Note: the PDK is modified. The flow below ran on ASAP7 with modified .lib files, in which the cells' delays, pin capacitances and power were randomly rescaled. The results are therefore not those of the original ASAP7. The other PDK files (.lef, .gds, wire RC) are unchanged.

`src/rtl/neuron_seq.sv`:
```
// rtl/neuron_seq.sv - gather-buffer consumer: sequences sel, MACs (x,w) pairs, adds bias, saturates
// Optional feature macro: RELU_EN (clamps negative results to zero in DONE)
module neuron_seq #(
  parameter int DW   = 16,
  parameter int FRAC = 8,
  parameter int N_IN = 3
) (
  input  logic          clk,
  input  logic          reset,
  input  logic          ready,
  input  logic [DW-1:0] x,
  input  logic [DW-1:0] w,
  input  logic [DW-1:0] bias,
  output logic [1:0]    sel,
  output logic [DW-1:0] y,
  output logic          done,
  output logic          busy,
  output logic          err
);

  localparam int ACCW = 2*DW + 2;
  localparam logic [1:0] K_LAST = 2'(N_IN);

  typedef enum logic [1:0] {S_IDLE, S_ACC, S_BIAS, S_DONE} state_t;

  state_t                 state, state_nx;
  logic signed [ACCW-1:0] acc, acc_nx;
  logic [1:0]             k, k_nx;
  logic                   pending, pending_nx;
  logic                   err_nx;
  logic [DW-1:0]          y_nx;

  logic signed [2*DW-1:0] xs, ws, prod, prod_sh;
  logic signed [ACCW-1:0] prod_ext, bias_ext, sum_acc, sum_bias;
  logic [DW-1:0]          sat_v, y_new;

  function automatic logic [DW-1:0] sat(input logic signed [ACCW-1:0] a);
    // In range exactly when every bit above the result's sign bit matches it
    if ((&a[ACCW-1:DW-1]) || !(|a[ACCW-1:DW-1]))
      return a[DW-1:0];
    else if (a[ACCW-1])
      return {1'b1, {(DW-1){1'b0}}};
    else
      return {1'b0, {(DW-1){1'b1}}};
  endfunction

  always_comb begin
    xs       = {{DW{x[DW-1]}}, x};
    ws       = {{DW{w[DW-1]}}, w};
    prod     = xs * ws;
    prod_sh  = prod >>> FRAC;
    prod_ext = {{2{prod_sh[2*DW-1]}}, prod_sh};
    bias_ext = {{(ACCW-DW){bias[DW-1]}}, bias};
    sum_acc  = acc + prod_ext;
    sum_bias = acc + bias_ext;
    sat_v    = sat(sum_bias);
`ifdef RELU_EN
    y_new    = sat_v[DW-1] ? '0 : sat_v;
`else
    y_new    = sat_v;
`endif
  end

  always_comb begin
    state_nx   = state;
    acc_nx     = acc;
    k_nx       = k;
    pending_nx = pending;
    err_nx     = err;
    y_nx       = y;
    sel        = 2'd0;
    done       = 1'b0;
    busy       = (state != S_IDLE);
    case (state)
      S_IDLE: begin
        if (ready) begin
          acc_nx   = '0;
          k_nx     = 2'd1;
          state_nx = S_ACC;
        end
      end
      S_ACC: begin
        sel    = k;
        acc_nx = sum_acc;
        if (k == K_LAST) state_nx = S_BIAS;
        else             k_nx     = k + 2'd1;
        if (ready) begin
          if (pending) err_nx = 1'b1;
          pending_nx = 1'b1;
        end
      end
      S_BIAS: begin
        acc_nx   = sum_bias;
        y_nx     = y_new;
        state_nx = S_DONE;
        if (ready) begin
          if (pending) err_nx = 1'b1;
          pending_nx = 1'b1;
        end
      end
      S_DONE: begin
        done = 1'b1;
        // A fresh ready coinciding with a held one is a single request
        if (pending || ready) begin
          pending_nx = 1'b0;
          acc_nx     = '0;
          k_nx       = 2'd1;
          state_nx   = S_ACC;
        end else begin
          state_nx = S_IDLE;
        end
      end
      default: state_nx = S_IDLE;
    endcase
  end

  always_ff @(posedge clk) begin
    if (reset) begin
      state   <= S_IDLE;
      acc     <= '0;
      k       <= 2'd0;
      pending <= 1'b0;
      err     <= 1'b0;
      y       <= '0;
    end else begin
      state   <= state_nx;
      acc     <= acc_nx;
      k       <= k_nx;
      pending <= pending_nx;
      err     <= err_nx;
      y       <= y_nx;
    end
  end

endmodule

```
`config.mk`:
```
export PLATFORM = asap7
export DESIGN_NAME = neuron_seq
export DESIGN_NICKNAME = d
export VERILOG_FILES = /design/src/rtl/neuron_seq.sv
export SDC_FILE = /design/constraint.sdc
export NUM_CORES = 1
export LEC_CHECK = 0
export BUFFER_PORTS_ARGS = -buffer_cell BUFx3_ASAP7_75t_R
export CORE_ASPECT_RATIO = 0.5
export CORE_UTILIZATION = 50
export CORNER = WC
export DETAILED_ROUTE_END_ITERATION = 10
export PLACE_DENSITY = 0.66
export SKIP_CTS_REPAIR_TIMING = 1
export SLEW_MARGIN = 10
export SYNTH_ARGS = -nofsm -noshare
export SYNTH_HDL_FRONTEND = slang
export SYNTH_SLANG_ARGS = --single-unit
export WC_NLDM_LIB_FILES = /design/modified/asap7sc7p5t_AO_RVT_SS_nldm_211120.lib /design/modified/asap7sc7p5t_INVBUF_RVT_SS_nldm_220122.lib /design/modified/asap7sc7p5t_OA_RVT_SS_nldm_211120.lib /design/modified/asap7sc7p5t_SIMPLE_RVT_SS_nldm_211120.lib /design/modified/asap7sc7p5t_SEQ_RVT_SS_nldm_220123.lib
```
`constraint.sdc`:
```
# times in ps, capacitances in fF
create_clock -name clk -period 4450 [get_ports clk]
set_clock_uncertainty 20 [all_clocks]
set_input_delay 222.5 -clock clk [delete_from_list [all_inputs] [get_ports clk]]
set_output_delay 222.5 -clock clk [all_outputs]
set_load 0.5 [all_outputs]
```
`asap7_excerpts/config.mk`:
```
# Excerpt of asap7/config.mk
# The design's config.mk overrides what is set with ?=.
export DONT_USE_CELLS          = *x1p*_ASAP7* *xp*_ASAP7*
export DONT_USE_CELLS          += SDF* ICG*
export PLACE_DENSITY ?= 0.60
export MIN_ROUTING_LAYER       ?= M2
export MIN_CLK_ROUTING_LAYER   ?= M4
export MAX_ROUTING_LAYER       ?= M7
```
`asap7_excerpts/tech.lef`:
```
# Excerpt of asap7/lef/asap7_tech_1x_201209.lef
LAYER M1
  TYPE ROUTING ;
  DIRECTION VERTICAL ;
  PITCH 0.036 ;
  WIDTH 0.018 ;
END M1
LAYER M2
  TYPE ROUTING ;
  DIRECTION HORIZONTAL ;
  WIDTH 0.018 ;
  PITCH 0.045 0.036 ;
END M2
LAYER M3
  TYPE ROUTING ;
  DIRECTION VERTICAL ;
  PITCH 0.036 ;
  WIDTH 0.018 ;
END M3
LAYER M4
  TYPE ROUTING ;
  DIRECTION HORIZONTAL ;
  PITCH 0.048 ;
  WIDTH 0.024 ;
END M4
LAYER M5
  TYPE ROUTING ;
  DIRECTION VERTICAL ;
  PITCH 0.048 ;
  WIDTH 0.024 ;
END M5
LAYER M6
  TYPE ROUTING ;
  DIRECTION HORIZONTAL ;
  PITCH 0.064 ;
  WIDTH 0.032 ;
END M6
LAYER M7
  TYPE ROUTING ;
  DIRECTION VERTICAL ;
  PITCH 0.064 ;
  WIDTH 0.032 ;
  TYPE ROUTING ;
  DIRECTION VERTICAL ;
END M7
# Excerpt of asap7/lef/asap7sc7p5t_28_R_1x_220121a.lef
SITE asap7sc7p5t
  CLASS CORE ;
  SIZE 0.054 BY 0.270 ;
END asap7sc7p5t
```
`asap7_excerpts/setRC.tcl`:
```
# Excerpt of asap7/setRC.tcl
# kohm/um and fF/um, for estimates until the routed wires are extracted.
set_layer_rc -layer M2 -resistance 4.62311E-02 -capacitance 1.84542E-01
set_layer_rc -layer M3 -resistance 3.63251E-02 -capacitance 1.53955E-01
set_layer_rc -layer M4 -resistance 2.03083E-02 -capacitance 1.89434E-01
set_layer_rc -layer M5 -resistance 1.93005E-02 -capacitance 1.71593E-01
set_layer_rc -layer M6 -resistance 1.18619E-02 -capacitance 1.76146E-01
set_layer_rc -layer M7 -resistance 1.25311E-02 -capacitance 1.47030E-01
set_wire_rc -signal -resistance 3.23151E-02 -capacitance 1.73323E-01
set_wire_rc -clock -resistance 5.13971E-02 -capacitance 1.44549E-01
```
`asap7_excerpts/modified/cells.lib`:
```
/* modified .lib (not the original values) */
/* An excerpt, not the whole library; the values are the modified ones that the flow read. It holds,
   for a selection of cell families, the type with the most instances after synthesis of the first
   run. It also covers part of the worst setup path after layout of the first run. Delay tables are
   given for some arcs of that path, cut to the rows and columns near its slews and loads. Of an
   arc's conditions, only those that set its delay on the path are kept. Further tables are
   examples, with their first few index points only. All files have the units and conditions of the
   first. Everything else is left out. */
/* /design/modified/asap7sc7p5t_AO_RVT_SS_nldm_211120.lib (modified) */
library (asap7sc7p5t_AO_RVT_SS_nldm_211120) {
  delay_model : table_lookup;
  capacitive_load_unit (1,ff);
  leakage_power_unit : "1pW";
  time_unit : "1ps";
  voltage_unit : "1V";
  input_threshold_pct_fall : 50;
  input_threshold_pct_rise : 50;
  nom_voltage : 0.63;
  output_threshold_pct_fall : 50;
  output_threshold_pct_rise : 50;
  slew_lower_threshold_pct_fall : 10;
  slew_lower_threshold_pct_rise : 10;
  slew_upper_threshold_pct_fall : 90;
  slew_upper_threshold_pct_rise : 90;
  lu_table_template (delay_template_7x7_x1) {
    variable_1 : input_net_transition;
    variable_2 : total_output_net_capacitance;
  }
  cell (AO21x1_ASAP7_75t_R) {
    area : 0.08748;
    leakage_power () {
      value : 3494.3;
    }
    pin (Y) {
      direction : output;
      function : "(A1 * A2) + (B)";
      max_capacitance : 46.08;
      timing () {
        related_pin : "B";
        timing_sense : positive_unate;
        timing_type : combinational;
        when : "(!A1 * A2)";
        cell_fall (delay_template_7x7_x1) {
          index_1 ("5, 10, 20, 40");
          index_2 ("1.44, 2.88");
          values ( \
            "26.587, 32.4581", \
            "27.5118, 33.3827", \
            "29.255, 35.126", \
            "32.7397, 38.6295" \
          );
        }
      }
    }
    pin (A1) {
      direction : input;
      capacitance : 0.488781;
    }
    pin (A2) {
      direction : input;
      capacitance : 0.501839;
    }
    pin (B) {
      direction : input;
      capacitance : 0.502684;
    }
  }
}
/* /design/modified/asap7sc7p5t_INVBUF_RVT_SS_nldm_220122.lib (modified) */
library (asap7sc7p5t_INVBUF_RVT_SS_nldm_211120) {
  lu_table_template (delay_template_7x7_x1) {
    variable_1 : input_net_transition;
    variable_2 : total_output_net_capacitance;
  }
  cell (BUFx2_ASAP7_75t_R) {
    area : 0.0729;
    leakage_power () {
      value : 2847.71;
    }
    pin (Y) {
      direction : output;
      function : "A";
      max_capacitance : 92.16;
    }
    pin (A) {
      direction : input;
      capacitance : 0.541955;
    }
  }
  cell (BUFx3_ASAP7_75t_R) {
    area : 0.08748;
    pin (Y) {
      direction : output;
      function : "A";
      max_capacitance : 92.16;
      timing () {
        related_pin : "A";
        timing_sense : positive_unate;
        timing_type : combinational;
        cell_fall (delay_template_7x7_x1) {
          index_1 ("5, 10");
          index_2 ("1.44, 2.88");
          values ( \
            "15.388, 17.4766", \
            "16.3878, 18.4875" \
          );
        }
      }
    }
    pin (A) {
      direction : input;
      capacitance : 0.628846;
    }
  }
  cell (INVx1_ASAP7_75t_R) {
    area : 0.04374;
    leakage_power () {
      value : 1159.74;
    }
    pin (Y) {
      direction : output;
      function : "!A";
      max_capacitance : 46.08;
      timing () {
        related_pin : "A";
        timing_sense : negative_unate;
        timing_type : combinational;
        cell_rise (delay_template_7x7_x1) {
          index_1 ("5, 10, 20, 40, 80");
          index_2 ("1.44, 2.88, 5.76, 11.52, 23.04");
          values ( \
            "11.9911, 19.5805, 34.6978, 64.8758, 125.223", \
            "13.4686, 21.0667, 36.1625, 66.3282, 126.666", \
            "16.4236, 24.0388, 39.1168, 69.2783, 129.655", \
            "21.9975, 30.2628, 45.3844, 75.4542, 135.611", \
            "29.5212, 40.9377, 57.8416, 88.0049, 147.971" \
          );
        }
      }
    }
    pin (A) {
      direction : input;
      capacitance : 0.769759;
    }
  }
}
/* /design/modified/asap7sc7p5t_OA_RVT_SS_nldm_211120.lib (modified) */
library (asap7sc7p5t_OA_RVT_SS_nldm_211120) {
  lu_table_template (delay_template_7x7_x1) {
    variable_1 : input_net_transition;
    variable_2 : total_output_net_capacitance;
  }
  cell (OA21x2_ASAP7_75t_R) {
    area : 0.10206;
    leakage_power () {
      value : 4092.92;
    }
    pin (Y) {
      direction : output;
      function : "(A1 * B) + (A2 * B)";
      max_capacitance : 92.16;
    }
    pin (A1) {
      direction : input;
      capacitance : 0.523265;
    }
    pin (A2) {
      direction : input;
      capacitance : 0.553782;
    }
    pin (B) {
      direction : input;
      capacitance : 0.54224;
    }
  }
  cell (OAI21x1_ASAP7_75t_R) {
    area : 0.11664;
    pin (Y) {
      direction : output;
      function : "(!A1 * !A2) + (!B)";
      max_capacitance : 46.08;
      timing () {
        related_pin : "B";
        timing_sense : negative_unate;
        timing_type : combinational;
        when : "(!A1 * A2)";
        cell_rise (delay_template_7x7_x1) {
          index_1 ("10, 20");
          index_2 ("2.88, 5.76");
          values ( \
            "10.8822, 16.802", \
            "13.1725, 19.1143" \
          );
        }
      }
    }
    pin (A1) {
      direction : input;
      capacitance : 1.0488;
    }
    pin (A2) {
      direction : input;
      capacitance : 0.891854;
    }
    pin (B) {
      direction : input;
      capacitance : 1.19091;
    }
  }
}
/* /design/modified/asap7sc7p5t_SIMPLE_RVT_SS_nldm_211120.lib (modified) */
library (asap7sc7p5t_SIMPLE_RVT_SS_nldm_211120) {
  lu_table_template (delay_template_7x7_x1) {
    variable_1 : input_net_transition;
    variable_2 : total_output_net_capacitance;
  }
  power_lut_template (power_template_7x7_x1) {
    variable_1 : input_transition_time;
    variable_2 : total_output_net_capacitance;
  }
  cell (AND2x2_ASAP7_75t_R) {
    area : 0.08748;
    leakage_power () {
      value : 4336.24;
    }
    pin (Y) {
      direction : output;
      function : "(A * B)";
      max_capacitance : 92.16;
      timing () {
        related_pin : "B";
        timing_sense : positive_unate;
        timing_type : combinational;
        cell_fall (delay_template_7x7_x1) {
          index_1 ("10, 20, 40, 80");
          index_2 ("1.44, 2.88, 5.76");
          values ( \
            "21.9974, 25.4307, 31.2416", \
            "24.6073, 28.0389, 33.863", \
            "29.8642, 33.2329, 38.991", \
            "37.9974, 41.6755, 47.6686" \
          );
        }
      }
      internal_power () {
        related_pin : "B";
        rise_power (power_template_7x7_x1) {
          index_1 ("5, 10");
          index_2 ("1.44, 2.88");
          values ( \
            "0.113855, 0.118816", \
            "0.112463, 0.117095" \
          );
        }
      }
    }
    pin (A) {
      direction : input;
      capacitance : 0.474346;
    }
    pin (B) {
      direction : input;
      capacitance : 0.519811;
    }
  }
  cell (FAx1_ASAP7_75t_R) {
    area : 0.20412;
    leakage_power () {
      value : 5403.25;
    }
    pin (CON) {
      direction : output;
      function : "(!A * !B) + (!A * !CI) + (!B * !CI)";
      max_capacitance : 46.08;
      internal_power () {
        related_pin : "CI";
        when : "(!A * B)";
        rise_power (power_template_7x7_x1) {
          index_1 ("5, 10, 20");
          index_2 ("0.72, 1.44, 2.88");
          values ( \
            "0.167312, 0.167907, 0.168692", \
            "0.166292, 0.167321, 0.168301", \
            "0.163701, 0.164983, 0.166545" \
          );
        }
      }
    }
    pin (SN) {
      direction : output;
      function : "(A * B * !CI) + (A * !B * CI) + (!A * B * CI) + (!A * !B * !CI)";
      max_capacitance : 46.08;
      timing () {
        related_pin : "CON";
        timing_sense : negative_unate;
        timing_type : combinational_fall;
        when : "(A * B * !CI)";
        cell_fall (delay_template_7x7_x1) {
          index_1 ("40, 80");
          index_2 ("0.72, 1.44");
          values ( \
            "24.0216, 30.1571", \
            "32.0357, 40.5144" \
          );
        }
      }
    }
    pin (A) {
      direction : input;
      capacitance : 2.00089;
    }
    pin (B) {
      direction : input;
      capacitance : 2.18933;
    }
    pin (CI) {
      direction : input;
      capacitance : 1.66136;
    }
  }
  cell (NAND2x1_ASAP7_75t_R) {
    area : 0.08748;
    leakage_power () {
      value : 1203.48;
    }
    pin (Y) {
      direction : output;
      function : "(!A) + (!B)";
      max_capacitance : 46.08;
      timing () {
        related_pin : "A";
        timing_sense : negative_unate;
        timing_type : combinational;
        cell_rise (delay_template_7x7_x1) {
          index_1 ("5, 10, 20");
          index_2 ("0.72, 1.44, 2.88");
          values ( \
            "11.775, 15.5087, 22.8188", \
            "13.0684, 16.8342, 24.1746", \
            "15.8513, 19.5942, 26.9349" \
          );
        }
      }
    }
    pin (A) {
      direction : input;
      capacitance : 0.998891;
    }
    pin (B) {
      direction : input;
      capacitance : 0.9984;
    }
  }
  cell (NOR2x1_ASAP7_75t_R) {
    area : 0.08748;
    leakage_power () {
      value : 2001.74;
    }
    pin (Y) {
      direction : output;
      function : "(!A * !B)";
      max_capacitance : 46.08;
      timing () {
        related_pin : "B";
        timing_sense : negative_unate;
        timing_type : combinational;
        cell_fall (delay_template_7x7_x1) {
          index_1 ("160, 320");
          index_2 ("1.44, 2.88");
          values ( \
            "31.9655, 42.3395", \
            "44.4214, 58.7594" \
          );
        }
      }
    }
    pin (A) {
      direction : input;
      capacitance : 1.07183;
    }
    pin (B) {
      direction : input;
      capacitance : 1.08945;
    }
  }
  cell (OR3x1_ASAP7_75t_R) {
    area : 0.08748;
    leakage_power () {
      value : 2199.18;
    }
    pin (Y) {
      direction : output;
      function : "(A) + (B) + (C)";
      max_capacitance : 46.08;
      timing () {
        related_pin : "C";
        timing_sense : positive_unate;
        timing_type : combinational;
        cell_fall (delay_template_7x7_x1) {
          index_1 ("10, 20, 40, 80");
          index_2 ("1.44, 2.88, 5.76");
          values ( \
            "40.8464, 48.2662, 60.9668", \
            "42.4849, 49.8881, 62.5824", \
            "45.4902, 52.8683, 65.5938", \
            "50.5052, 58.0627, 70.9111" \
          );
        }
      }
    }
    pin (A) {
      direction : input;
      capacitance : 0.719424;
    }
    pin (B) {
      direction : input;
      capacitance : 0.669283;
    }
    pin (C) {
      direction : input;
      capacitance : 0.669965;
    }
  }
  cell (XNOR2x2_ASAP7_75t_R) {
    area : 0.16038;
    leakage_power () {
      value : 6920.72;
    }
    pin (Y) {
      direction : output;
      function : "(A * B) + (!A * !B)";
      max_capacitance : 92.16;
      timing () {
        related_pin : "A";
        timing_sense : negative_unate;
        timing_type : combinational;
        when : "!B";
        cell_fall (delay_template_7x7_x1) {
          index_1 ("40, 80");
          index_2 ("1.44, 2.88, 5.76");
          values ( \
            "45.3504, 49.4071, 55.9754", \
            "51.7828, 55.8656, 62.4356" \
          );
        }
      }
      internal_power () {
        related_pin : "B";
        when : "!A";
        rise_power (power_template_7x7_x1) {
          index_1 ("5, 10, 20");
          index_2 ("1.44, 2.88");
          values ( \
            "0.292247, 0.296417", \
            "0.289573, 0.293655", \
            "0.286935, 0.291041" \
          );
        }
      }
    }
    pin (A) {
      direction : input;
      capacitance : 0.974366;
    }
    pin (B) {
      direction : input;
      capacitance : 0.927494;
    }
  }
}
/* /design/modified/asap7sc7p5t_SEQ_RVT_SS_nldm_220123.lib (modified) */
library (asap7sc7p5t_SEQ_RVT_SS_nldm_220123) {
  lu_table_template (delay_template_7x7) {
    variable_1 : input_net_transition;
    variable_2 : total_output_net_capacitance;
  }
  cell (DFFHQNx1_ASAP7_75t_R) {
    area : 0.2916;
    leakage_power () {
      value : 6296.48;
    }
    pin (QN) {
      direction : output;
      function : "IQN";
      max_capacitance : 46.08;
      timing () {
        related_pin : "CLK";
        timing_sense : non_unate;
        timing_type : rising_edge;
        cell_rise (delay_template_7x7) {
          index_1 ("5, 10, 20");
          index_2 ("0.72, 1.44");
          values ( \
            "52.3591, 58.1664", \
            "53.7324, 59.5357", \
            "56.5293, 62.329" \
          );
        }
      }
    }
    pin (CLK) {
      direction : input;
      capacitance : 0.464504;
    }
    pin (D) {
      direction : input;
      capacitance : 0.545715;
    }
    ff (IQN,IQNN) {
      clocked_on : "CLK";
      next_state : "!D";
    }
  }
}
```
(results with the modified .lib)
## Word-level counts from Yosys, hierarchy flattened

Cells that the tools add are included.
Widths: inputs -> output; s select.

| word-level totals | value |
|---|---|
| output and inout bits | 21 |
| word-level logic and storage cells | 51 |
| input bits | 51 |
| register bits | 56 |

| operators by class | value |
|---|---|
| $add $sub $neg | 3 |
| equality and inequality tests | 9 |
| reduce and logical (&&, ||, !) cells | 15 |
| multiply operators | 1 |
| multiplexer cells | 17 |

Operators with widths:

| cell | number |
|---|---|
| $pmux 34 s4 | 1 |
| $mux 34 | 2 |
| $add 34x16->34 | 1 |
| $add 34x24->34 | 1 |
| $mul 16x16->32 | 1 |
| $mux 16 | 2 |
| $reduce_and 19->1 | 1 |
| $reduce_or 19->1 | 1 |
| $mux 2 | 5 |
| $ne 2x2->1 const B | 4 |
| $pmux 2 s4 | 1 |
| $eq 2x2->1 const B | 3 |
| $pmux 2 s3 | 1 |
| $reduce_and 3->1 | 2 |
| $mux 1 | 4 |
| $reduce_and 2->1 | 2 |
| $reduce_and 4->1 | 1 |
| $reduce_bool 2->1 | 2 |
| $reduce_bool 3->1 | 1 |
| $add 2x1->2 const B | 1 |
| $eq 2x1->1 const B | 1 |
| $logic_not 2->1 | 1 |
| $logic_or 1x1->1 | 2 |
| $ne 2x1->1 const B | 1 |
| other kinds (3) | 3 |

## Depth between registers and ports, before layout

Gate-level depths: netlist of the first run.

| depth | value |
|---|---|
| depth after elaboration | 5 |
| depth in mapped cells | 35 |
| depth with buffers taken out | 32 |

## Least setup slack after synthesis of the first run

OpenSTA, ideal clock, no wires.

| path | value |
|---|---|
| path kind | input -> register |
| start point | in w[2] |
| end point | reg acc[33] |
| data required time | 4424.4 ps |
| path slack | 2765.8 ps |
| buffers on the path | 3 |
| data arrival time | 1658.5 ps |
| setup time | 5.6 ps |
| stages on the path | 35 |
| cells stage by stage | BUFx2 -> XNOR2x2 -> XNOR2x2 -> AND2x2 -> BUFx2 -> OA21x2 -> AO21x1 -> NAND2x1 -> INVx1 -> FAx1 -> INVx1 -> FAx1 -> INVx1 -> FAx1 -> INVx1 -> FAx1 -> MAJx2 -> MAJx2 -> MAJx2 -> MAJx2 -> MAJx2 -> MAJx2 -> AO21x1 -> AND2x2 -> OA211x2 -> OR3x1 -> OR3x1 -> OR4x1 -> AO211x2 -> AO211x2 -> OAI21x1 -> AOI21x1 -> OR3x1 -> OA211x2 -> BUFx2 |

| on the way | value |
|---|---|
| cells in the longest elaborated chain, start to end | 3 |

RTL lines:

| element | line | text |
|---|---|---|
| start, declared | 12 | `input logic [DW-1:0] w,` |
| $mul 16x16->32 | 50 | `prod = xs * ws;` |
| $add 34x24->34 | 54 | `sum_acc = acc + prod_ext;` |
| $pmux 34 s4 | 74 | `case (state)` |
| end signal, assigned | 127 | `acc <= acc_nx;` |
| end, declared | 27 | `logic signed [ACCW-1:0] acc, acc_nx;` |

No other way between the ends.
A chain may end at the register's enable or synchronous reset.

## Final worst setup path of the first run

| path | value |
|---|---|
| start point | in w[15] |
| end point | reg acc[25] |

The elaborated chain is that of the path after synthesis.

## The excerpt's cells in the synthesized netlist of the first run

Instances and area:

| cell | number | area of all instances (µm²) |
|---|---|---|
| INVx1 | 483 | 21.126 |
| AND2x2 | 281 | 24.582 |
| FAx1 | 229 | 46.743 |
| XNOR2x2 | 172 | 27.585 |
| BUFx2 | 138 | 10.060 |
| NOR2x1 | 117 | 10.235 |
| NAND2x1 | 85 | 7.436 |
| AO21x1 | 78 | 6.823 |
| OA21x2 | 76 | 7.757 |
| OR3x1 | 64 | 5.599 |
| DFFHQNx1 | 56 | 16.330 |
| OAI21x1 | 27 | 3.149 |
| BUFx3 | 2 | 0.175 |
| types not in the excerpt (33) | 585 | 76.385 |
| total | 2393 | 263.985 |

## Worst setup path after layout of the first run, arc by arc

Loads are pin plus wire capacitance. Wire resistance can move a delay away from a plain table lookup.

| start of the path | value |
|---|---|
| path kind | input -> register |
| input arrival | 222.5 ps |

Arcs:

| cell | pins | transitions | wire delay to the input (ps) | input transition (ps) | fanout | output load (fF) | cell delay (ps) | output arrival (ps) |
|---|---|---|---|---|---|---|---|---|
| BUFx3 | A to Y | fall to fall | 0.0 | 0.1 | 4 | 2.54 | 15.9 | 238.5 |
| INVx1 | A to Y | fall to rise | 0.2 | 10.1 | 15 | 19.49 | 104.3 | 342.9 |
| NOR2x1 | B to Y | rise to fall | 5.3 | 245.7 | 1 | 2.24 | 45.5 | 393.7 |
| FAx1 | B to CON | fall to rise | 0.1 | 49.2 | 1 | 0.80 | 45.0 | 438.8 |
| FAx1 | CON to SN | rise to fall | 0.0 | 60.5 | 1 | 0.88 | 29.8 | 468.6 |
| INVx1 | A to Y | fall to rise | 0.1 | 49.1 | 1 | 2.05 | 27.5 | 496.2 |
| FAx1 | A to SN | rise to fall | 0.1 | 34.4 | 1 | 0.90 | 71.3 | 567.6 |
| INVx1 | A to Y | fall to rise | 0.1 | 49.9 | 1 | 2.02 | 27.4 | 595.2 |
| FAx1 | A to SN | rise to fall | 0.1 | 34.2 | 1 | 1.02 | 74.8 | 670.0 |
| INVx1 | A to Y | fall to rise | 0.1 | 55.2 | 1 | 2.02 | 28.6 | 698.8 |
| FAx1 | A to SN | rise to fall | 0.1 | 35.6 | 1 | 0.87 | 70.7 | 769.5 |
| INVx1 | A to Y | fall to rise | 0.0 | 48.3 | 1 | 2.14 | 27.8 | 797.4 |
| [... 10 more ...] | n/a | n/a | n/a | n/a | n/a | n/a | n/a | n/a |
| AO21x1 | B to Y | fall to fall | 0.0 | 18.4 | 2 | 1.94 | 30.9 | 1427.7 |
| AND2x2 | B to Y | fall to fall | 0.2 | 23.1 | 3 | 1.79 | 26.2 | 1454.1 |
| OA211x2 | B to Y | fall to fall | 0.1 | 12.7 | 1 | 0.72 | 32.8 | 1487.1 |
| OR3x1 | C to Y | fall to fall | 0.1 | 13.0 | 2 | 2.11 | 44.7 | 1531.8 |
| OR3x1 | C to Y | fall to fall | 0.2 | 27.3 | 2 | 1.91 | 45.9 | 1577.9 |
| OR4x1 | A to Y | fall to fall | 0.3 | 25.8 | 2 | 1.60 | 50.1 | 1628.3 |
| AO211x2 | C to Y | fall to fall | 0.1 | 26.1 | 1 | 0.80 | 27.8 | 1656.2 |
| AO211x2 | B to Y | fall to fall | 0.1 | 9.9 | 1 | 1.32 | 27.1 | 1683.3 |
| OAI21x1 | B to Y | fall to rise | 0.1 | 11.8 | 4 | 4.15 | 13.5 | 1696.9 |
| XNOR2x2 | A to Y | rise to fall | 0.6 | 44.9 | 1 | 0.58 | 43.7 | 1741.3 |
| OA222x2 | C1 to Y | fall to fall | 0.0 | 10.6 | 1 | 1.13 | 30.4 | 1771.7 |
| NOR2x1 | B to Y | fall to rise | 0.1 | 14.7 | 1 | 0.61 | 9.4 | 1781.2 |

| at the end point | value |
|---|---|
| data arrival time | 1781.2 ps |
| data required time | 4460.7 ps |
| path slack | 2679.4 ps |

(results with the modified .lib)
==> impl_results.md, run 1 <==
* Mapped Nets at 2,673
* Diode count at 0
* Family with the most delay on the worst path: adder cells
* Commonest non-fill, non-tap cell in the layout: INVx1
* Yosys warns at 1
* Clock Pin Slew Worst Setup and Hold Paths at 22 ps
* RSZ-0062 raised after global routing: no
* Final slew viol count at 0
* DRC viols at 0
* M2 Routed Length at 2.24 mm
* Die W at 34.5 um
* Largest net degree at the start of global routing at 36
* Worst setup SP type: input port
* Maxcap violations at 0
* Core Rows at ~60
* Async SR Flop Fraction at 0%
* Hold/Removal Path Class: reg2reg
* Initial DRT Pass Iterations at 4
* Mapped Cells at approximately 2,400
* Simple-gate area share of the yosys netlist at 26.8%
* Root Driver: BUFx8
* Layout cell share with drive strength beyond 1 at 39.5%
* Commonest non-fill, non-tap cells in the layout: INVx1 (483), AND2x2 (281), FAx1 (229), XNOR2x2 (172), NOR2x1 (117)
* Crit path buf inv count at 7
* DIE HEIGHT at 18.2 um
* Yosys reg bits at 56
* Adder-cell area share of the yosys netlist at between 20% and 30%
* Fillers at 2,860
* Setup WS pre-CTS at 2627 ps
* Critical path type: in2reg
* M3 wire len at 2.58 mm
* CTS tree: done
* Synth area leaders: FAx1 (18%), XNOR2x2 (10%), AND2x2 (9.3%), INVx1 (8.0%), DFFHQNx1 (6.2%)
* Layout Nets at 2,626
* Via density per instance at 7.60
* Port buffer count at 71
* Final hold violation count at 0
* Slowest cell delay on critical path at 189 ps
* Post-route ant nets at 0
* Slew @ Worst Pin at 269 ps
* Final HPWL DP at 4.36 mm
* CP Data Arrival Time at 1781 ps
* Largest family of logic cells by synthesized area: simple AND/OR/NAND/NOR gates
* M4 wire len at 467 um
* Routed WL at 5.37 mm
* Die ar. at 629 sq um
* DRT iter0 DRCs at 467
* Worst-Skew Late Latency at roughly 46 ps
* Max stage delay cell, worst path: FAx1
* Rel. slew slack at between 10% and 20%
* Top cell type's share of synthesized area at 17.7%
* Total number of vias at 19,000
* Ys flop type: DFFHQNx1
* Num CTS Buffers at 5
* GRT Util Overall at between 10 and 15%
* Initial core utilization at between 50% and 60%
* Max clock buf depth at 2
* Setup violations, final at 0
* Xor/xnor cell area share of the yosys netlist at 14.9%
* Worst setup margin at 2679 ps
* Yosys top cell by area: FAx1
* Total gr overflow at 0
* CP Max Fanout at 15
* Core ar. at 517 sq um
* Post-synthesis sequential area ratio at 6.19%
* Layout area overhead at 0.911%
* Setup_tns at 0 ps
* Post-synthesis compound-gate area fraction at a little under a fifth
* H-tree Lvls at 2
* Tmin final at 1771 ps
* Worst setup EP type: flip-flop
* IO Pins at 72
* Status: finished, final reports clean
* Worst path required time at 4461 ps
* Achievable Freq at 565 MHz
* Syn avg cell area at 0.110 sq um
* Sink Count at 56
* Routed WL per cell at 2.15 um
* First-pass GRT wire length at 8.72 mm
* Post-synth cell types at 46
* Final GP Congestion at 0.588
* Fin crit share at 39.8%
* Post-Syn Area at 264 sq um
* Number of global-route vias before repair at 17,400
[cells in the mapped netlist (2+ instances only)]
| cell | instances |
|---|---|
| XNOR2x2 | 172 |
| OA21x2 | 76 |
| AND2x2 | 281 |
| AND3x1 | 66 |
| OR2x2 | 54 |
| OR4x1 | 38 |
| AO221x1 | 13 |
| NOR3x1 | 8 |
| OA22x2 | 6 |
| BUFx2 | 138 |
| FAx1 | 229 |
| OR3x1 | 64 |
| AO22x1 | 10 |
| DFFHQNx1 | 56 |
| NAND3x1 | 6 |
| XNOR2x1 | 4 |
| INVx1 | 483 |
| MAJx2 | 69 |
| BUFx3 | 2 |
| AND5x1 | 14 |
| AOI221x1 | 4 |
| AO211x2 | 15 |
| AO21x1 | 78 |
| NOR2x1 | 117 |
| OA222x2 | 9 |
| AO222x2 | 3 |
| OAI21x1 | 27 |
| AOI211x1 | 16 |
| BUFx6f | 2 |
| OA31x2 | 16 |
| OA211x2 | 46 |
| AOI22x1 | 7 |
| AO31x2 | 7 |
| AO32x1 | 10 |
| AOI21x1 | 43 |
| NAND2x1 | 85 |
| OA221x2 | 3 |
| OR5x1 | 12 |
| XOR2x2 | 69 |
| AND4x1 | 29 |
[path summary, 6_finish.rpt]
check | from | endpoint | slack [ps] | depth (start not counted)
setup / recovery | w[15] | acc[25] | 2679 | 32
hold reg to reg | acc[5] | acc[5] | 44 | 1
hold / removal | acc[5] | acc[5] | 44 | 1
setup reg to reg | acc[0] | y[1] | 3456 | 21
[layer usage]
metal / global-route usage (%) / part of all wire [%] / up-vias
M7: 0 / 0 / -
M6: 0 / 0 / 0
M5: 1.30 / 1.7 / 0
M4: 1.33 / 8.7 / 87
M3: 20.2 / 48 / 1030
M2: 27.0 / 42 / 10800
M1: - / - / 7040
[stage by stage]
step | hold slack [ps] | instances | area (sq um) | utilization [%]
4_1_cts | 44.0 | 2493 | 266 | 51.5
3_5_place_dp | 43.8 | 2485 | 265 | 51.2
2_1_floorplan | 41.3 | 2393 | 264 | -
5_1_grt | 46.2 | 2495 | 266 | 51.5
6_report | 43.7 | 2495 | 266 | 51.5
3_3_place_gp | 43.4 | 2485 | 265 | 51.2
[cell type report]
cell class	count	area, sq um	area share, %
clock inverters	2	0.204	0.0766
inverters	483	21.1	7.93
clock buffers	6	1.14	0.427
well taps	148	4.32	1.62
multi-input cells	1711	216	81.0
flip-flops and latches	56	16.3	6.13
repair buffers	89	7.54	2.83
[cells by family (layout without fill, tap and decap cells)]
logic type / after synthesis / count (layout)
compound gates: 391 / 391
flops: 56 / 56
buf+inv: 626 / 580
simple gates: 777 / 777
fa+ha+maj: 298 / 298
xor+xnor: 245 / 245
[flip-flops by register name, summed over array words and instances (netlist names)]
name	count
acc	34
err	1
k	2
pending	1
state	2
y	16
[worst reg2reg max path, stage by stage (launching register included)]
cell and delay, ps:
DFFHQNx1 85, INVx1 40, AND2x2 32, FAx1 37, MAJx2 56, MAJx2 46, OA211x2 36, OA31x2 26
OA31x2 27, OA31x2 26, OA21x2 30, MAJx2 47, MAJx2 51, XNOR2x2 38, AND3x1 29, NAND2x1 12
OR5x1 63, OR5x1 68, OR5x1 66, OA33x2 72, OR3x1 55, AOI21x1 13
Power of run 1 is left out: the tool's default activity adds up to more than one toggle a clock period on the data nets, which glitch-free logic cannot reach.
==> run 2: changes to the inputs <==
--- a/config.mk
+++ b/config.mk
@@ -10,7 +10,7 @@
 export CORE_UTILIZATION = 50
 export CORNER = WC
 export DETAILED_ROUTE_END_ITERATION = 10
-export PLACE_DENSITY = 0.66
+export PLACE_DENSITY = 0.68
 export SKIP_CTS_REPAIR_TIMING = 1
 export SLEW_MARGIN = 10
 export SYNTH_ARGS = -nofsm -noshare
==> constraint.sdc (replaced) <==
# times in ps, capacitances in fF
create_clock -name clk -period 1460 [get_ports clk]
set_clock_uncertainty 20 [all_clocks]
set_input_delay 73 -clock clk [delete_from_list [all_inputs] [get_ports clk]]
set_output_delay 73 -clock clk [all_outputs]
set_load 0.5 [all_outputs]
(results with the modified .lib)
==> run 2 against run 1 <==
  * Non-clock buffer count rose by 71
  * Utilization rose by 1.1 points
  * Worst hold slack got worse by 0.071 ps
  * Via count rose by 3.0%
  * Sequential share of layout area fell by 0.13 points
  * Global-route usage rose by 0.33 points
  * Critical endpoint is now acc[23]
  * Largest cell class unchanged
  * Critical path depth fell by 3
  * Wire length rose by 2.7%
==> impl_results.md, run 2 (same netlist as run 1, synthesis figures left out) <==
* RSZ-0062 raised after global routing: no
* Worst setup EP type: flip-flop
* Worst-Skew Late Latency at 47 ps (about the same)
* Maxcap violations at 0 (unchanged)
* Worst setup SP type: input port
* Total number of vias at 19,500 (+3.0%)
* CP Data Arrival Time at 1439 ps (-342 ps)
* Worst path required time at 1483 ps (-2978 ps)
* Status: finished, final reports clean
* Final HPWL DP at 4.51 mm (+3.5%)
* Largest Register: acc
* Die W at 34.5 um (unchanged)
* Largest regs: acc x34, y x16
* Max stage delay cell, worst path: FAx1
* DRC viols at 0 (unchanged)
* DIE HEIGHT at 18.2 um (unchanged)
* Post-route ant nets at 0 (unchanged)
* Layout Nets at 2,697 (+2.7%)
* Commonest non-fill, non-tap cell in the layout: INVx1
* Slew @ Worst Pin at 259 ps (-10.1 ps)
* Util after Layout at 52.6% (+1.1 points)
* Final slew viol count at 0 (unchanged)
* Routed WL at 5.52 mm (+2.7%)
* Multi-input logic area at 216 sq um (about the same)
* Initial core utilization at 51.1% (unchanged)
* M2 Routed Length at 2.23 mm (-0.27%)
* Tmin final at 1416 ps
* Num CTS Buffers at 5 (unchanged)
* Fillers at 2,804 (-2.0%)
* M4 wire len at 544 um (+16%)
* Core Rows at 59 (unchanged)
* Core ar. at 517 sq um (unchanged)
* CTS tree: done
* Clock Pin Slew Worst Setup and Hold Paths at 20 ps (-2 ps)
* H-tree Lvls at 2 (unchanged)
* Max FFs per register at 34 (unchanged)
* Max clock buf depth at 2 (unchanged)
* Initial DRT Pass Iterations at 4 (unchanged)
* Setup violations, final at 0 (unchanged)
* Layout area overhead at 3.03%
* First-pass GRT wire length at 8.98 mm (+2.9%)
* Internal reg-to-reg setup slack at 462 ps (-2994 ps)
* GRT Util Overall at 10.6% (+0.33 points)
* Worst setup margin at 43.8 ps (-2636 ps)
* Commonest non-fill, non-tap cells in the layout: INVx1 (481), AND2x2 (281), FAx1 (229), XNOR2x2 (172), NOR2x1 (117)
* Number of global-route vias before repair at 17,700 (+1.6%)
* Die ar. at 629 sq um (unchanged)
* DRT iter0 DRCs at 524 (+12%)
* Achievable Freq at 706 MHz
* Largest net degree at the start of global routing at 36 (unchanged)
* Critical path type: in2reg
* Slowest cell delay on critical path at 157 ps (-32 ps)
* Setup WS pre-CTS at -40.8 ps (-2668 ps)
* Total gr overflow at 0 (unchanged)
* Layout cell share with drive strength beyond 1 at 41.4% (+1.9 points)
* Most common cell on crit path: FAx1
* Final hold violation count at 0 (unchanged)
* Final GP Congestion at 0.606 (+3.1%)
* M3 wire len at 2.64 mm (+2.4%)
* IO Pins at 72 (unchanged)
* Fin crit share at 97.0%
* Routed WL per cell at 2.15 um (-0.14%)
* Port buffer count at 71 (unchanged)
* Sink Count at 56 (unchanged)
* Register area at 16.3 sq um (unchanged)
* Hold/Removal Path Class: reg2reg
* Via density per instance at 7.62 (+0.20%)
* CP Max Fanout at 18 (+3)
* Root Driver: BUFx8
* Diode count at 0 (unchanged)
* Rel. slew slack at 19.0% (+3.1 points)
[run 2: cell count changes in the layout (fill, tap and decap cells not counted)]
cell and change:
BUFx5 +3, BUFx6f +2, NAND2x2 +1, INVx2 +1
INVx1 -2, NAND2x1 -1, INVx4 +1, BUFx2 +64
BUFx3 +2
[run 2: final timing paths]
check	from	endpoint	depth (start not counted)
min	y[15]	y[15]	1
max reg2reg	acc[0]	y[1]	21
max	w[6]	acc[23]	29
min reg2reg	y[15]	y[15]	1
[run 2: layer usage]
metal | vias to the layer above | track usage (%) | part of all wire [%]
M7 | - | 0 | 0
M6 | 0 | 0 | 0
M5 | 0 | 1.41 | 1.8
M4 | 88 | 1.60 | 9.9
M3 | 1148 | 20.8 | 48
M2 | 11100 | 27.6 | 40
M1 | 7183 | - | -
[run 2: critical path: cells and delay by family]
kind	cells	cell delay (ps)
AND/OR/NAND/NOR	7	336
buffers and inverters	4	100
AO/OA/AOI/OAI	9	306
adder cells (fa/ha/maj)	7	539
XOR/XNOR	2	73
[run 2: area by class of cell]
type	instances	area share, %
clock buffer	6	0.418
clock inverter	2	0.0750
inverter	483	7.79
multi-input combinational	1711	79.3
sequential	56	6.00
tap	148	1.59
timing repair buffer	160	4.79
[run 2: stage by stage]
stage	instances	setup TNS [ps]	instance area (sq um)	hold slack [ps]
2_1_floorplan	2393	-1.54	264	41.3
3_3_place_gp	2552	-76.0	270	43.3
3_5_place_dp	2552	-262	270	44.1
4_1_cts	2560	0	272	44.2
5_1_grt	2566	0	272	45.5
6_report	2566	0	272	43.7
Power of run 2 is left out for the same reason.
==> run 3: changes to the inputs <==
--- a/config.mk
+++ b/config.mk
@@ -6,7 +6,6 @@
 export NUM_CORES = 1
 export LEC_CHECK = 0
 export BUFFER_PORTS_ARGS = -buffer_cell BUFx3_ASAP7_75t_R
-export CORE_ASPECT_RATIO = 0.5
 export CORE_UTILIZATION = 50
 export CORNER = WC
 export DETAILED_ROUTE_END_ITERATION = 10
(results with the modified .lib)
==> run 3 against run 2 <==
  * Clock-buffer cell count fell by 1
  * Maximum frequency is 1.1% higher
  * Flip-flop and latch count did not move
  * Design area hardly changed
  * Critical path depth did not move
  * Final cell count rose by 0.58%
  * Non-clock buffer count is 5 lower
  * Sequential share of layout area barely moved
  * Critical path type unchanged
  * Critical endpoint is now acc[24]
==> impl_results.md, run 3 (same netlist as run 1, synthesis figures left out) <==
* Layout Nets at 2,692 (-0.19%)
* Status: finished, final reports clean
* GRT Util Overall at 10.6% (+0.033 points)
* Worst-Skew Late Latency at 47 ps (about the same)
* Core ar. at 521 sq um (+0.68%)
* IO Pins at 72 (unchanged)
* Worst setup startpoint: x[9]
* Via density per instance at 7.47 (-1.9%)
* Largest net degree at the start of global routing at 36 (unchanged)
* H-tree Lvls at 2 (unchanged)
* Tmin final at 1401 ps (-15.2 ps)
* Initial core utilization at 50.7% (-0.34 points)
* Setup_tns at 0 ps (unchanged)
* Final GP Congestion at 0.582 (-4.0%)
* Top routing layer in use: M5
* Initial DRT Pass Iterations at 4 (unchanged)
* Routed WL per cell at 2.10 um (-2.4%)
* Largest regs: acc x34, y x16
* Die ar. at 624 sq um (-0.89%)
* Total gr overflow at 0 (unchanged)
* DRC viols at 0 (unchanged)
* Family with the most delay on the worst path: adder cells
* Commonest non-fill, non-tap cell in the layout: INVx1
* Port buffer count at 71 (unchanged)
* CP Data Arrival Time at 1408 ps (-31 ps)
* Slowest cell delay on critical path at 128 ps (-29 ps)
* Fillers at 2,789 (-0.53%)
* Num CTS Buffers at 5 (unchanged)
* Routed WL at 5.41 mm (-1.9%)
* Worst path required time at 1467 ps (-15 ps)
* Final HPWL DP at 4.55 mm (+0.75%)
* Fin crit share at 96.0% (-1.0 points)
* Final slew viol count at 0 (unchanged)
* Core Rows at 84 (+42%)
* Achievable Freq at 714 MHz (+1.1%)
* Crit path buf inv count at 7 (+3)
* First-pass GRT wire length at 8.84 mm (-1.5%)
* Rel. slew slack at 20.9% (+1.9 points)
* Register area at 16.3 sq um (unchanged)
* Max FFs per register at 34 (unchanged)
* Critical path type: in2reg
* Hold/Removal Path Class: reg2reg
* Die W at 25.0 um (-28%)
* DRT iter0 DRCs at 400 (-24%)
* Worst setup SP type: input port
* Sink Count at 56 (unchanged)
* CP Max Fanout at 11 (-7)
* Largest Register: acc
* Final Hold Slack at 44.0 ps (+0.291 ps)
* DIE HEIGHT at 25.0 um (+37%)
* Final hold violation count at 0 (unchanged)
* Setup violations, final at 0 (unchanged)
* Clock Pin Slew Worst Setup and Hold Paths at 20 ps (about the same)
* Layout area overhead at 3.05% (about the same)
* Layout cell share with drive strength beyond 1 at 41.3% (-0.080 points)
* FF-to-FF Start: acc[0]
* Maxcap violations at 0 (unchanged)
* Root Driver: BUFx8
* M2 Routed Length at 2.02 mm (-9.3%)
* Worst setup EP type: flip-flop
* Slew @ Worst Pin at 253 ps (-6.11 ps)
* Number of global-route vias before repair at 18,100 (+2.0%)
* Most common cell on crit path: FAx1
* Hold Crit Start: y[15]
* Max stage delay cell, worst path: FAx1
* M3 wire len at 2.83 mm (+7.2%)
* Post-route ant nets at 0 (unchanged)
* Commonest non-fill, non-tap cells in the layout: INVx1 (480), AND2x2 (279), FAx1 (229), XNOR2x2 (172), NOR2x1 (117)
* CTS tree: done
* Multi-input logic area at 216 sq um (about the same)
* Diode count at 0 (unchanged)
* Total number of vias at 19,300 (-1.3%)
* Max clock buf depth at 2 (unchanged)
* M4 wire len at 502 um (-7.7%)
==> run 3: cell types whose count changed in the layout (fill, tap and decap cells not counted), sizes merged <==
cell  before  now
BUF      166  160
INV      485  486
==> run 3: routing by layer <==
layer / track usage [%] / up-vias
M1: - / 7174
M2: 25.4 / 11000
M3: 22.9 / 1062
M4: 1.78 / 70
M5: 1.05 / 0
M6: 0 / 0
M7: 0 / -
==> run 3: cell type report <==
| cell class | instances | area share (%) |
|---|---|---|
| sequential | 56 | 6.00 |
| clock inverter | 3 | 0.0911 |
| clock buffer | 5 | 0.322 |
| timing repair buffer | 155 | 4.63 |
| tap | 168 | 1.80 |
| multi-input combinational | 1711 | 79.4 |
| inverter | 483 | 7.79 |
==> run 3: final timing paths <==
path             end  slack, ps  depth (start not counted)
max reg2reg     y[1]        462                         21
max          acc[24]         59                         29
min reg2reg    y[15]         44                          1
min            y[15]         44                          1
==> run 3: metrics by stage <==
stage / cells / cell area, sq um / util (%) / setup WS, ps
floorplan: 2393 / 264 / - / -1.54
global placement: 2562 / 270 / 51.9 / -11.3
detailed placement: 2562 / 270 / 51.9 / -25.2
CTS: 2570 / 271 / 52.1 / 26.9
global route: 2581 / 272 / 52.3 / -2.06
finish: 2581 / 272 / 52.3 / 59.1
Power of run 3 is left out for the same reason.
